File: src/rtl/hazard_pkg.sv
// Shared types and constants for the hazard unit and its forwarding selectors.
package hazard_pkg;

  localparam int REG_AW_DEFAULT = 5;

  typedef enum logic [1:0] {
    FWD_RF = 2'b00,
    FWD_W  = 2'b01,
    FWD_M  = 2'b10
  } fwd_sel_e;

  typedef enum logic [1:0] {
    IDLE = 2'b00,
    BUSY = 2'b01,
    DONE = 2'b10
  } mdu_state_e;

endpackage

File: src/rtl/hazard_fwd_sel.sv
// Forwarding select for one E-stage source operand. M has priority over W,
// and x0 is never forwarded.
module hazard_fwd_sel
  import hazard_pkg::*;
#(
  parameter int REG_AW = REG_AW_DEFAULT
) (
  input  logic [REG_AW-1:0] RsE,
  input  logic [REG_AW-1:0] RdM,
  input  logic              RegWriteM,
  input  logic [REG_AW-1:0] RdW,
  input  logic              RegWriteW,
  output logic [1:0]        Fwd
);

  // pick the youngest in-flight producer of RsE
  always_comb begin
    Fwd = FWD_RF;
    if (RegWriteM && (RsE == RdM) && (RsE != '0)) begin
      Fwd = FWD_M;
    end else if (RegWriteW && (RsE == RdW) && (RsE != '0)) begin
      Fwd = FWD_W;
    end
  end

endmodule

File: src/rtl/hazard_mdu.sv
// Hazard unit for the 5-stage RV32 pipeline: M/W forwarding, load-use stall,
// branch/jump flush and an occupancy FSM holding multi-cycle MDU ops in E.
// Optional build macro HAZARD_PERF_EN adds stall/flush performance counters.
//
// state | meaning
// ------+-----------------------------------------------------------------
// IDLE  | no MDU op in flight; a new MduStartE is accepted here
// BUSY  | MDU op held in E, cnt counts down the remaining held cycles
// DONE  | last E cycle of the op; E advances, MduStartE is ignored
module hazard_mdu
  import hazard_pkg::*;
#(
  parameter  int REG_AW  = REG_AW_DEFAULT,
  parameter  int MDU_LAT = 4,
  localparam int CNT_W   = $clog2(MDU_LAT + 1)
) (
  input  logic              clk,
  input  logic              reset,
  input  logic [REG_AW-1:0] Rs1D,
  input  logic [REG_AW-1:0] Rs2D,
  input  logic [REG_AW-1:0] Rs1E,
  input  logic [REG_AW-1:0] Rs2E,
  input  logic [REG_AW-1:0] RdE,
  input  logic              RegWriteE,
  input  logic              ResultSrcE_zero,
  input  logic              MduStartE,
  input  logic              PCSrcE,
  input  logic [REG_AW-1:0] RdM,
  input  logic [REG_AW-1:0] RdW,
  input  logic              RegWriteM,
  input  logic              RegWriteW,
  output logic              StallF,
  output logic              StallD,
  output logic              StallE,
  output logic              FlushD,
  output logic              FlushE,
  output logic              FlushM,
  output logic [1:0]        ForwardAE,
  output logic [1:0]        ForwardBE,
  output logic              MduBusy
`ifdef HAZARD_PERF_EN
  ,
  output logic [31:0]       perf_stall_cnt,
  output logic [31:0]       perf_flush_cnt
`endif
);

  // An op with MDU_LAT>=2 stalls in the start cycle; BUSY covers the rest
  // of the held cycles, so the down-counter starts at MDU_LAT-3.
  localparam logic             MDU_MULTI = (MDU_LAT >= 2);
  localparam logic             MDU_LONG  = (MDU_LAT >= 3);
  localparam logic [CNT_W-1:0] CNT_LOAD  = MDU_LONG ? CNT_W'(MDU_LAT - 3) : '0;

  mdu_state_e       state, state_n;
  logic [CNT_W-1:0] cnt, cnt_n;
  logic             lw_stall;
  logic             mdu_stall;

  hazard_fwd_sel #(.REG_AW(REG_AW)) u_fwd_a (
    .RsE       (Rs1E),
    .RdM       (RdM),
    .RegWriteM (RegWriteM),
    .RdW       (RdW),
    .RegWriteW (RegWriteW),
    .Fwd       (ForwardAE)
  );

  hazard_fwd_sel #(.REG_AW(REG_AW)) u_fwd_b (
    .RsE       (Rs2E),
    .RdM       (RdM),
    .RegWriteM (RegWriteM),
    .RdW       (RdW),
    .RegWriteW (RegWriteW),
    .Fwd       (ForwardBE)
  );

  // load in E whose destination is read by the instruction in D
  always_comb begin
    lw_stall = ResultSrcE_zero && RegWriteE && (RdE != '0) &&
               ((Rs1D == RdE) || (Rs2D == RdE));
  end

  // occupancy state register and down-counter
  always_ff @(posedge clk) begin
    if (reset) begin
      state <= IDLE;
      cnt   <= '0;
    end else begin
      state <= state_n;
      cnt   <= cnt_n;
    end
  end

  // next-state, terminal-count compare and MDU stall request
  always_comb begin
    state_n   = state;
    cnt_n     = cnt;
    mdu_stall = 1'b0;
    case (state)
      IDLE: begin
        if (MduStartE && MDU_MULTI) begin
          mdu_stall = 1'b1;
          if (MDU_LONG) begin
            state_n = BUSY;
            cnt_n   = CNT_LOAD;
          end else begin
            state_n = DONE;
          end
        end
      end
      BUSY: begin
        mdu_stall = 1'b1;
        if (cnt == '0) begin
          state_n = DONE;
        end else begin
          cnt_n = cnt - CNT_W'(1);
        end
      end
      DONE: begin
        state_n = IDLE;
      end
      default: begin
        state_n = IDLE;
        cnt_n   = '0;
      end
    endcase
  end

  // stage controls; a held E must keep D/E contents, so MDU wins over flushes
  always_comb begin
    StallF  = lw_stall | mdu_stall;
    StallD  = lw_stall | mdu_stall;
    StallE  = mdu_stall;
    FlushM  = mdu_stall;
    FlushD  = PCSrcE & ~mdu_stall;
    FlushE  = (lw_stall | PCSrcE) & ~mdu_stall;
    MduBusy = (state != IDLE);
  end

`ifdef HAZARD_PERF_EN
  // free-running event counters, wrapping modulo 2^32
  always_ff @(posedge clk) begin
    if (reset) begin
      perf_stall_cnt <= '0;
      perf_flush_cnt <= '0;
    end else begin
      perf_stall_cnt <= perf_stall_cnt + {31'd0, StallF};
      perf_flush_cnt <= perf_flush_cnt + {31'd0, FlushE};
    end
  end
`endif

endmodule

File: config.mk
export PLATFORM = asap7
export DESIGN_NAME = hazard_mdu
export DESIGN_NICKNAME = d
export VERILOG_FILES = /design/src/rtl/hazard_pkg.sv /design/src/rtl/hazard_fwd_sel.sv /design/src/rtl/hazard_mdu.sv
export SDC_FILE = /design/constraint.sdc
export NUM_CORES = 1
export LEC_CHECK = 0
export CORE_AREA = 1.5 1.5 6.2 6.4
export CORNER = WC
export DETAILED_ROUTE_END_ITERATION = 7
export DIE_AREA = 0 0 7.7 7.9
export DONT_BUFFER_PORTS = 1
export PLACE_DENSITY = 0.73
export SLEW_MARGIN = 25
export SYNTH_ARGS = -nofsm -noshare
export SYNTH_HDL_FRONTEND = slang
export SYNTH_SLANG_ARGS = --single-unit
File: constraint.sdc
# times in ps, capacitances in fF
create_clock -name clk -period 280 [get_ports clk]
set_input_delay 14 -clock clk [delete_from_list [all_inputs] [get_ports clk]]
set_output_delay 14 -clock clk [all_outputs]
set_load 1 [all_outputs]
==> results of run 1 <==
==> critical path: cells and delay by family, from the launching register on <==
family	cells	cell delay, ps
AO/OA/AOI/OAI	1	17
AND/OR/NAND/NOR	1	41
flip-flops	1	98
buffers and inverters	2	62
==> synth_stat cells <==
cell,count,area share
AND4x1_ASAP7_75t_R,7,0.063
XNOR2x2_ASAP7_75t_R,29,0.41
AOI21x1_ASAP7_75t_R,1,0.010
OR3x1_ASAP7_75t_R,1,0.0077
AND5x1_ASAP7_75t_R,2,0.020
AND5x2_ASAP7_75t_R,1,0.026
BUFx2_ASAP7_75t_R,3,0.019
NAND2x1_ASAP7_75t_R,5,0.038
OR2x2_ASAP7_75t_R,1,0.0077
OAI21x1_ASAP7_75t_R,2,0.020
INVx1_ASAP7_75t_R,6,0.023
OR4x1_ASAP7_75t_R,1,0.0090
NOR2x1_ASAP7_75t_R,2,0.015
NAND3x1_ASAP7_75t_R,1,0.014
NOR2x2_ASAP7_75t_R,1,0.013
AND2x2_ASAP7_75t_R,2,0.015
OA21x2_ASAP7_75t_R,3,0.027
DFFHQNx1_ASAP7_75t_R,5,0.13
AO21x1_ASAP7_75t_R,2,0.015
INVx2_ASAP7_75t_R,1,0.0051
AND3x1_ASAP7_75t_R,4,0.031
OR5x1_ASAP7_75t_R,3,0.031
BUFx3_ASAP7_75t_R,3,0.023
OA211x2_ASAP7_75t_R,3,0.031
==> where the power goes <==
part	leakage [nW]	internal, mW	total (mW)	switching (mW)
Clock	3.77	0.0111	0.0180	0.00687
Sequential	13.3	0.0184	0.0194	0.00101
Combinational	125	0.0222	0.0337	0.0113
Total	142	0.0517	0.0710	0.0192
==> flip-flops by register name, summed over array words and instances, names as in the netlist <==
signal	flops
cnt	3
state	2
==> through the flow <==
step / cells / util / setup TNS, ps
2_1_floorplan: 89 / - / -0.4355
3_3_place_gp: 123 / 0.5793 / -3.729
3_5_place_dp: 123 / 0.5793 / -12.73
4_1_cts: 134 / 0.6183 / -44.55
5_1_grt: 136 / 0.6252 / -44.53
6_report: 136 / 0.6252 / -11.88
==> cell type report <==
| cell class | instances | area [µm²] | area share |
|---|---|---|---|
| Multi-Input combinational cell | 71 | 9.142 | 0.6860 |
| Timing Repair Buffer | 15 | 1.123 | 0.08425 |
| Inverter | 7 | 0.3208 | 0.02407 |
| Clock buffer | 4 | 0.2916 | 0.02188 |
| Tap cell | 34 | 0.9914 | 0.07440 |
| Sequential cell | 5 | 1.458 | 0.1094 |
==> metal layers <==
layer | global-route usage | share of wire | vias up
M1 | - | - | 333
M2 | 0.06917 | 0.23 | 390
M3 | 0.09549 | 0.41 | 90
M4 | 0.06758 | 0.23 | 34
M5 | 0.04164 | 0.12 | 0
M6 | 0 | 0 | 0
M7 | 0 | 0 | -
==> worst min path at each step <==
stage	depth (start not counted)	from	to	slack (ps)
2_1_floorplan	1	reset	cnt[1]$_SDFFE_PP0P_	5
3_3_place_gp	1	reset	cnt[1]$_SDFFE_PP0P_	6
3_5_place_dp	1	reset	cnt[1]$_SDFFE_PP0P_	6
4_1_cts	3	MduStartE	cnt[2]$_SDFFE_PP0P_	7
5_1_grt	3	MduStartE	cnt[2]$_SDFFE_PP0P_	9
6_report	3	MduStartE	cnt[2]$_SDFFE_PP0P_	7
==> logic make-up (layout without fill, tap and decap cells) <==
| group | after synthesis | after routing | synth area share |
|---|---|---|---|
| compound gates | 11 | 11 | 0.1036 |
| xor+xnor | 29 | 29 | 0.4079 |
| buf+inv | 13 | 26 | 0.07033 |
| flops | 5 | 5 | 0.1279 |
| simple gates | 31 | 31 | 0.2903 |
==> repair_timing <==
action | 4_1_cts | 5_1_grt
hold buffers | 4 | 0
pin swaps | 3 | 1
endpoints found under the hold margin | 4 | 0
setup buffers | 3 | 2
gates resized for setup | 1 | 0
endpoints found under the setup margin | 7 | 5
==> Implementation_results.wiki, run 1 <==
{| class="wikitable"
! Metric !! Value
|-
| R2r endpoint || cnt[0]$_SDFFE_PP0P_
|-
| Run status || finished with violations
|-
| Number of rows in the core area || 17
|-
| Die H || 7.900 µm
|-
| Total clock buffers created by CTS || 3
|-
| DRT antenna net count || 0
|-
| RSZ-0062 raised after global routing || true
|-
| Clock transition at the registers of the reported paths || 19 ps
|-
| Root buffer selected by CTS || BUFx2_ASAP7_75t_R
|-
| Number of slew-limit violations in the final report || 0
|-
| Fmax || 3499 MHz
|-
| Slack of the worst reg-to-reg path || -0.3 ps
|-
| DPL Wire Length || 232.7 µm
|-
| Most common library cell in the layout ignoring fill and taps || XNOR2x2_ASAP7_75t_R
|-
| Post-route design area || 13.33 µm²
|-
| Synthesized cell area || 11.40 µm²
|-
| Maximum level of the CTS H-tree || 1
|-
| Synth Net Count || 132
|-
| Antenna fix cells || 0
|-
| Worst path cell trace || BUFx3 > OAI21x1 > INVx2 > OR2x2
|-
| Total global routing track utilization || 0.05424
|-
| Category of the worst setup path launch point || flop
|-
| Period Utilization, post-route || 1.021
|-
| Final Skew || 2.513 ps
|-
| Violations in the final reports || negative setup slack
|-
| Global-route wire length before repair || 401 µm
|-
| Proportion of synthesized chip area in sequential cells || 0.1279
|-
| Placement-stage worst setup slack || -12.73 ps
|-
| Worst-case vdd ir drop || 2.199 mV
|-
| Critical path's largest stage delay || 98 ps
|-
| Crit end category || output pin
|-
| Residual DRC || 0
|-
| Post-Route Hold Slack || 7.255 ps
|-
| Critical path fanouts, max || 4
|-
| Die width || 7.700 µm
|-
| M2 Routed Length || 59 µm
|-
| Via count of the first global-routing pass || 907
|-
| 1st-pass router iterations || 2
|-
| Clock Tree Buf Depth || 2
|-
| Depth of the worst register-to-register path || 4
|-
| Mean cell area of the mapped netlist || 0.1281 µm²
|-
| Worst setup path startpoint || state[1]$_SDFFE_PP0P_
|-
| Area growth, synth to finish || 16.88%
|-
| Via count || 847
|-
| Pin count of the biggest net entering global routing || 7
|-
| Final worst slack || -5.779 ps
|-
| Number of input and output port buffers inserted || 0
|-
| Post-layout min period || 285.8 ps
|-
| Gate count after technology mapping || 89
|-
| I/O Pins || 54
|-
| Total Nets Final || 146
|-
| CP arrival || 272 ps
|-
| Residual overflow from global routing || 0
|-
| Wire length per cell || 1.890 µm
|-
| Last weighted congestion value of the routability-driven placer || 0.5438
|-
| Post-layout power || 71.04 µW
|-
| Per-cell via count in the routed design || 6.228
|-
| Tightest Pin Transition || 66.12 ps
|-
| M3 wire length || 106 µm
|-
| Starting density of the core || 0.5349
|-
| Clock latency of the later-clocked register in the worst-skew pair || 53 ps
|-
| Share of final-layout standard cells stronger than drive strength 1 || 0.5882
|-
| Number of DRC markers after the initial detailed-route iteration || 10
|-
| Slew HR || 0.7934
|-
| Number of setup violations in the final report || 3
|-
| Placed Instance Area || 12.35 µm²
|-
| Worst setup endpoint || StallF
|-
| Startpoint of the worst-slack reg-to-reg timing path || state[1]$_SDFFE_PP0P_
|-
| Sum of M4 wire segment lengths after detailed routing || 59 µm
|-
| Fill count || 109
|-
| Power per cell area || 5331 mW/mm²
|-
| Required time of the worst setup path || 266 ps
|-
| Max-cap violations || 0
|-
| Leakage power of the design || 142.2 nW
|-
| CTS tree || done
|-
| Critical path type || reg -> out
|-
| Clock sinks || 5
|-
| Yosys warns || 1
|-
| Commonest non-fill, non-tap cells in the layout || XNOR2x2_ASAP7_75t_R (29), BUFx2_ASAP7_75t_R (17), AND4x1_ASAP7_75t_R (7)
|-
| Number of library cell types mapped by synthesis || 24
|-
| Total wirelength of the detailed-routed design || 257 µm
|-
| Total of flip-flops plus latches after synthesis || 5
|-
| Final hold violation count || 0
|-
| Area of the core || 21.32 µm²
|-
| Slowest stage cell on the critical path || DFFHQNx1_ASAP7_75t_R
|-
| Min-Delay Path Class || in -> reg
|-
| Full die area || 60.83 µm²
|}
Note: power is estimated with default switching activity, not from simulation.
==> inputs of run 2 (changes only) <==
ABC_CLOCK_PERIOD_IN_PS = 280   (was not set)
PLACE_DENSITY = 0.83   (was 0.73)
==> run 2 against run 1 <==
  * The flow still finishes with violations (negative setup slack)
  * Die area did not move
  * Global-route usage rose by 0.31 points
  * Clock power hardly changed
  * Routed wire length rose by 7.8%
  * Clock skew is 0.22 ps higher
  * Maximum frequency decreased by 2.5%
  * Worst setup slack worse by 7.2 ps
  * Non-clock buffer count is the same
  * Core utilization did not move
  * Sequential share of layout area unchanged
  * Critical endpoint unchanged
==> Implementation_results.wiki, run 2 (same netlist as run 1, synthesis figures left out) <==
{| class="wikitable"
! Metric !! Value
|-
| Slew HR || 0.7727
|-
| Final Skew || 2.737 ps
|-
| Clock latency of the later-clocked register in the worst-skew pair || 52 ps
|-
| Cells after DPL || 124
|-
| Tightest Pin Transition || 72.74 ps
|-
| Sum of M4 wire segment lengths after detailed routing || 36 µm
|-
| Total Nets Final || 146
|-
| Starting density of the core || 0.5349
|-
| Crit end category || output pin
|-
| Root buffer selected by CTS || BUFx2_ASAP7_75t_R
|-
| Flip-flop and latch area || 1.458 µm²
|-
| Maximum level of the CTS H-tree || 1
|-
| Area growth, synth to finish || 16.88%
|-
| Global-route wire length before repair || 422 µm
|-
| Total wirelength of the detailed-routed design || 277 µm
|-
| Number of slew-limit violations in the final report || 0
|-
| Hold path startpoint || MduStartE
|-
| Required time of the worst setup path || 266 ps
|-
| Number of setup violations in the final report || 5
|-
| Final hold violation count || 0
|-
| Most common library cell in the layout ignoring fill and taps || XNOR2x2_ASAP7_75t_R
|-
| Cell Count, Final, Fillers Out || 136
|-
| Fmax || 3413 MHz
|-
| Clock Tree Buf Depth || 2
|-
| Post-Route Hold Slack || 8.656 ps
|-
| Via count of the first global-routing pass || 881
|-
| DPL Wire Length || 251.5 µm
|-
| Residual overflow from global routing || 0
|-
| Die H || 7.900 µm
|-
| Pin count of the biggest net entering global routing || 8
|-
| Worst-case vdd ir drop || 2.333 mV
|-
| Post-layout min period || 293.0 ps
|-
| CP arrival || 279 ps
|-
| Full die area || 60.83 µm²
|-
| Slack of the worst reg-to-reg path || -5 ps
|-
| Per-cell via count in the routed design || 6.294
|-
| Max-cap violations || 0
|-
| M3 wire length || 130 µm
|-
| Via count || 856
|-
| Worst hold stages || 3
|-
| Critical path fanouts, max || 5
|-
| Depth of the worst register-to-register path || 5
|-
| I/O Pins || 54
|-
| Total clock buffers created by CTS || 3
|-
| Violations in the final reports || negative setup slack
|-
| Area of the core || 21.32 µm²
|-
| M2 Routed Length || 65 µm
|-
| Critical path type || reg -> out
|-
| Startpoint of the worst-slack reg-to-reg timing path || state[0]$_SDFFE_PP0P_
|-
| Clock transition at the registers of the reported paths || 20 ps
|-
| Commonest non-fill, non-tap cells in the layout || XNOR2x2_ASAP7_75t_R (29), BUFx2_ASAP7_75t_R (17), AND4x1_ASAP7_75t_R (7)
|-
| Clock sinks || 5
|-
| Number of rows in the core area || 17
|-
| Run status || finished with violations
|-
| Residual DRC || 0
|-
| Category of the worst setup path launch point || flop
|-
| Capture endpoint of the worst hold path || cnt[2]$_SDFFE_PP0P_
|-
| Register ranked first by flip-flop count || cnt
|-
| Number of flip-flops in the largest register || 3
|-
| Final Core Density || 0.6252
|-
| Fill count || 117
|-
| Min-Delay Path Class || in -> reg
|-
| Wire length per cell || 2.037 µm
|-
| R2r endpoint || cnt[0]$_SDFFE_PP0P_
|-
| Leakage power of the design || 141.5 nW
|-
| Placement-stage worst setup slack || -0.2497 ps
|-
| 1st-pass router iterations || 2
|-
| Total global routing track utilization || 0.05736
|-
| Last weighted congestion value of the routability-driven placer || 0.5118
|-
| Share of final-layout standard cells stronger than drive strength 1 || 0.5882
|-
| Antenna fix cells || 0
|-
| Area used by multi-input combinational logic || 9.142 µm²
|-
| Number of input and output port buffers inserted || 0
|-
| Registers with the most flip-flops || cnt x3, state x2
|-
| Number of DRC markers after the initial detailed-route iteration || 6
|-
| CTS tree || done
|-
| Die width || 7.700 µm
|-
| Power per cell area || 5363 mW/mm²
|-
| Period Utilization, post-route || 1.046
|-
| Final worst slack || -12.97 ps
|-
| RSZ-0062 raised after global routing || true
|-
| DRT antenna net count || 0
|}
## run 2: repair_timing
action | 4_1_cts | 5_1_grt
pin swaps | 2 | 4
setup endpoints to repair | 7 | 8
setup buffers | 3 | 1
hold buffers | 4 | 0
gates resized for setup | 2 | 0
hold endpoints to repair | 4 | 0
## run 2: layout make-up
class,count,area share
Timing Repair Buffer,15,0.08425
Sequential cell,5,0.1094
Clock buffer,4,0.02188
Tap cell,34,0.07440
Multi-Input combinational cell,71,0.6860
Inverter,7,0.02407
## run 2: routing by layer
layer,track usage,share of wire
M3,0.1241,0.47
M2,0.07637,0.23
M5,0.04953,0.16
M6,0,0
M7,0,0
M4,0.03276,0.13
## run 2: worst max-delay path: stages, from the launching register on
cell and delay, ps:
DFFHQNx1_ASAP7_75t_R 102, BUFx3_ASAP7_75t_R 45, OAI21x1_ASAP7_75t_R 18, INVx2_ASAP7_75t_R 19
OR2x2_ASAP7_75t_R 43
## run 2: metrics by stage
stage                     power (mW)  setup TNS [ps]  area [µm²]
after CTS                    0.07114          -44.42       13.25
after floorplan              0.04958         -0.4355       11.40
final                        0.07147          -40.96       13.33
after global routing         0.07407          -108.0       13.33
after global placement       0.05048               0       12.42
after detailed placement     0.05119         -0.2497       12.42
## run 2: worst max path at each step
stage | from | end | slack (ps) | cells after the start
after global placement | state[1]$_SDFFE_PP0P_ | cnt[0]$_SDFFE_PP0P_ | 7 | 4
after floorplan | state[1]$_SDFFE_PP0P_ | cnt[0]$_SDFFE_PP0P_ | -0.4 | 5
after global routing | state[1]$_SDFFE_PP0P_ | StallF | -23 | 4
final | state[1]$_SDFFE_PP0P_ | StallF | -13 | 4
after detailed placement | state[1]$_SDFFE_PP0P_ | cnt[0]$_SDFFE_PP0P_ | -0.2 | 4
after CTS | state[1]$_SDFFE_PP0P_ | StallF | -14 | 4
## run 2: power by group
part	total, mW	internal (mW)	switching, mW
clock network	0.0180	0.0111	0.00692
registers	0.0192	0.0184	0.000790
logic	0.0343	0.0224	0.0118
total	0.0715	0.0518	0.0195
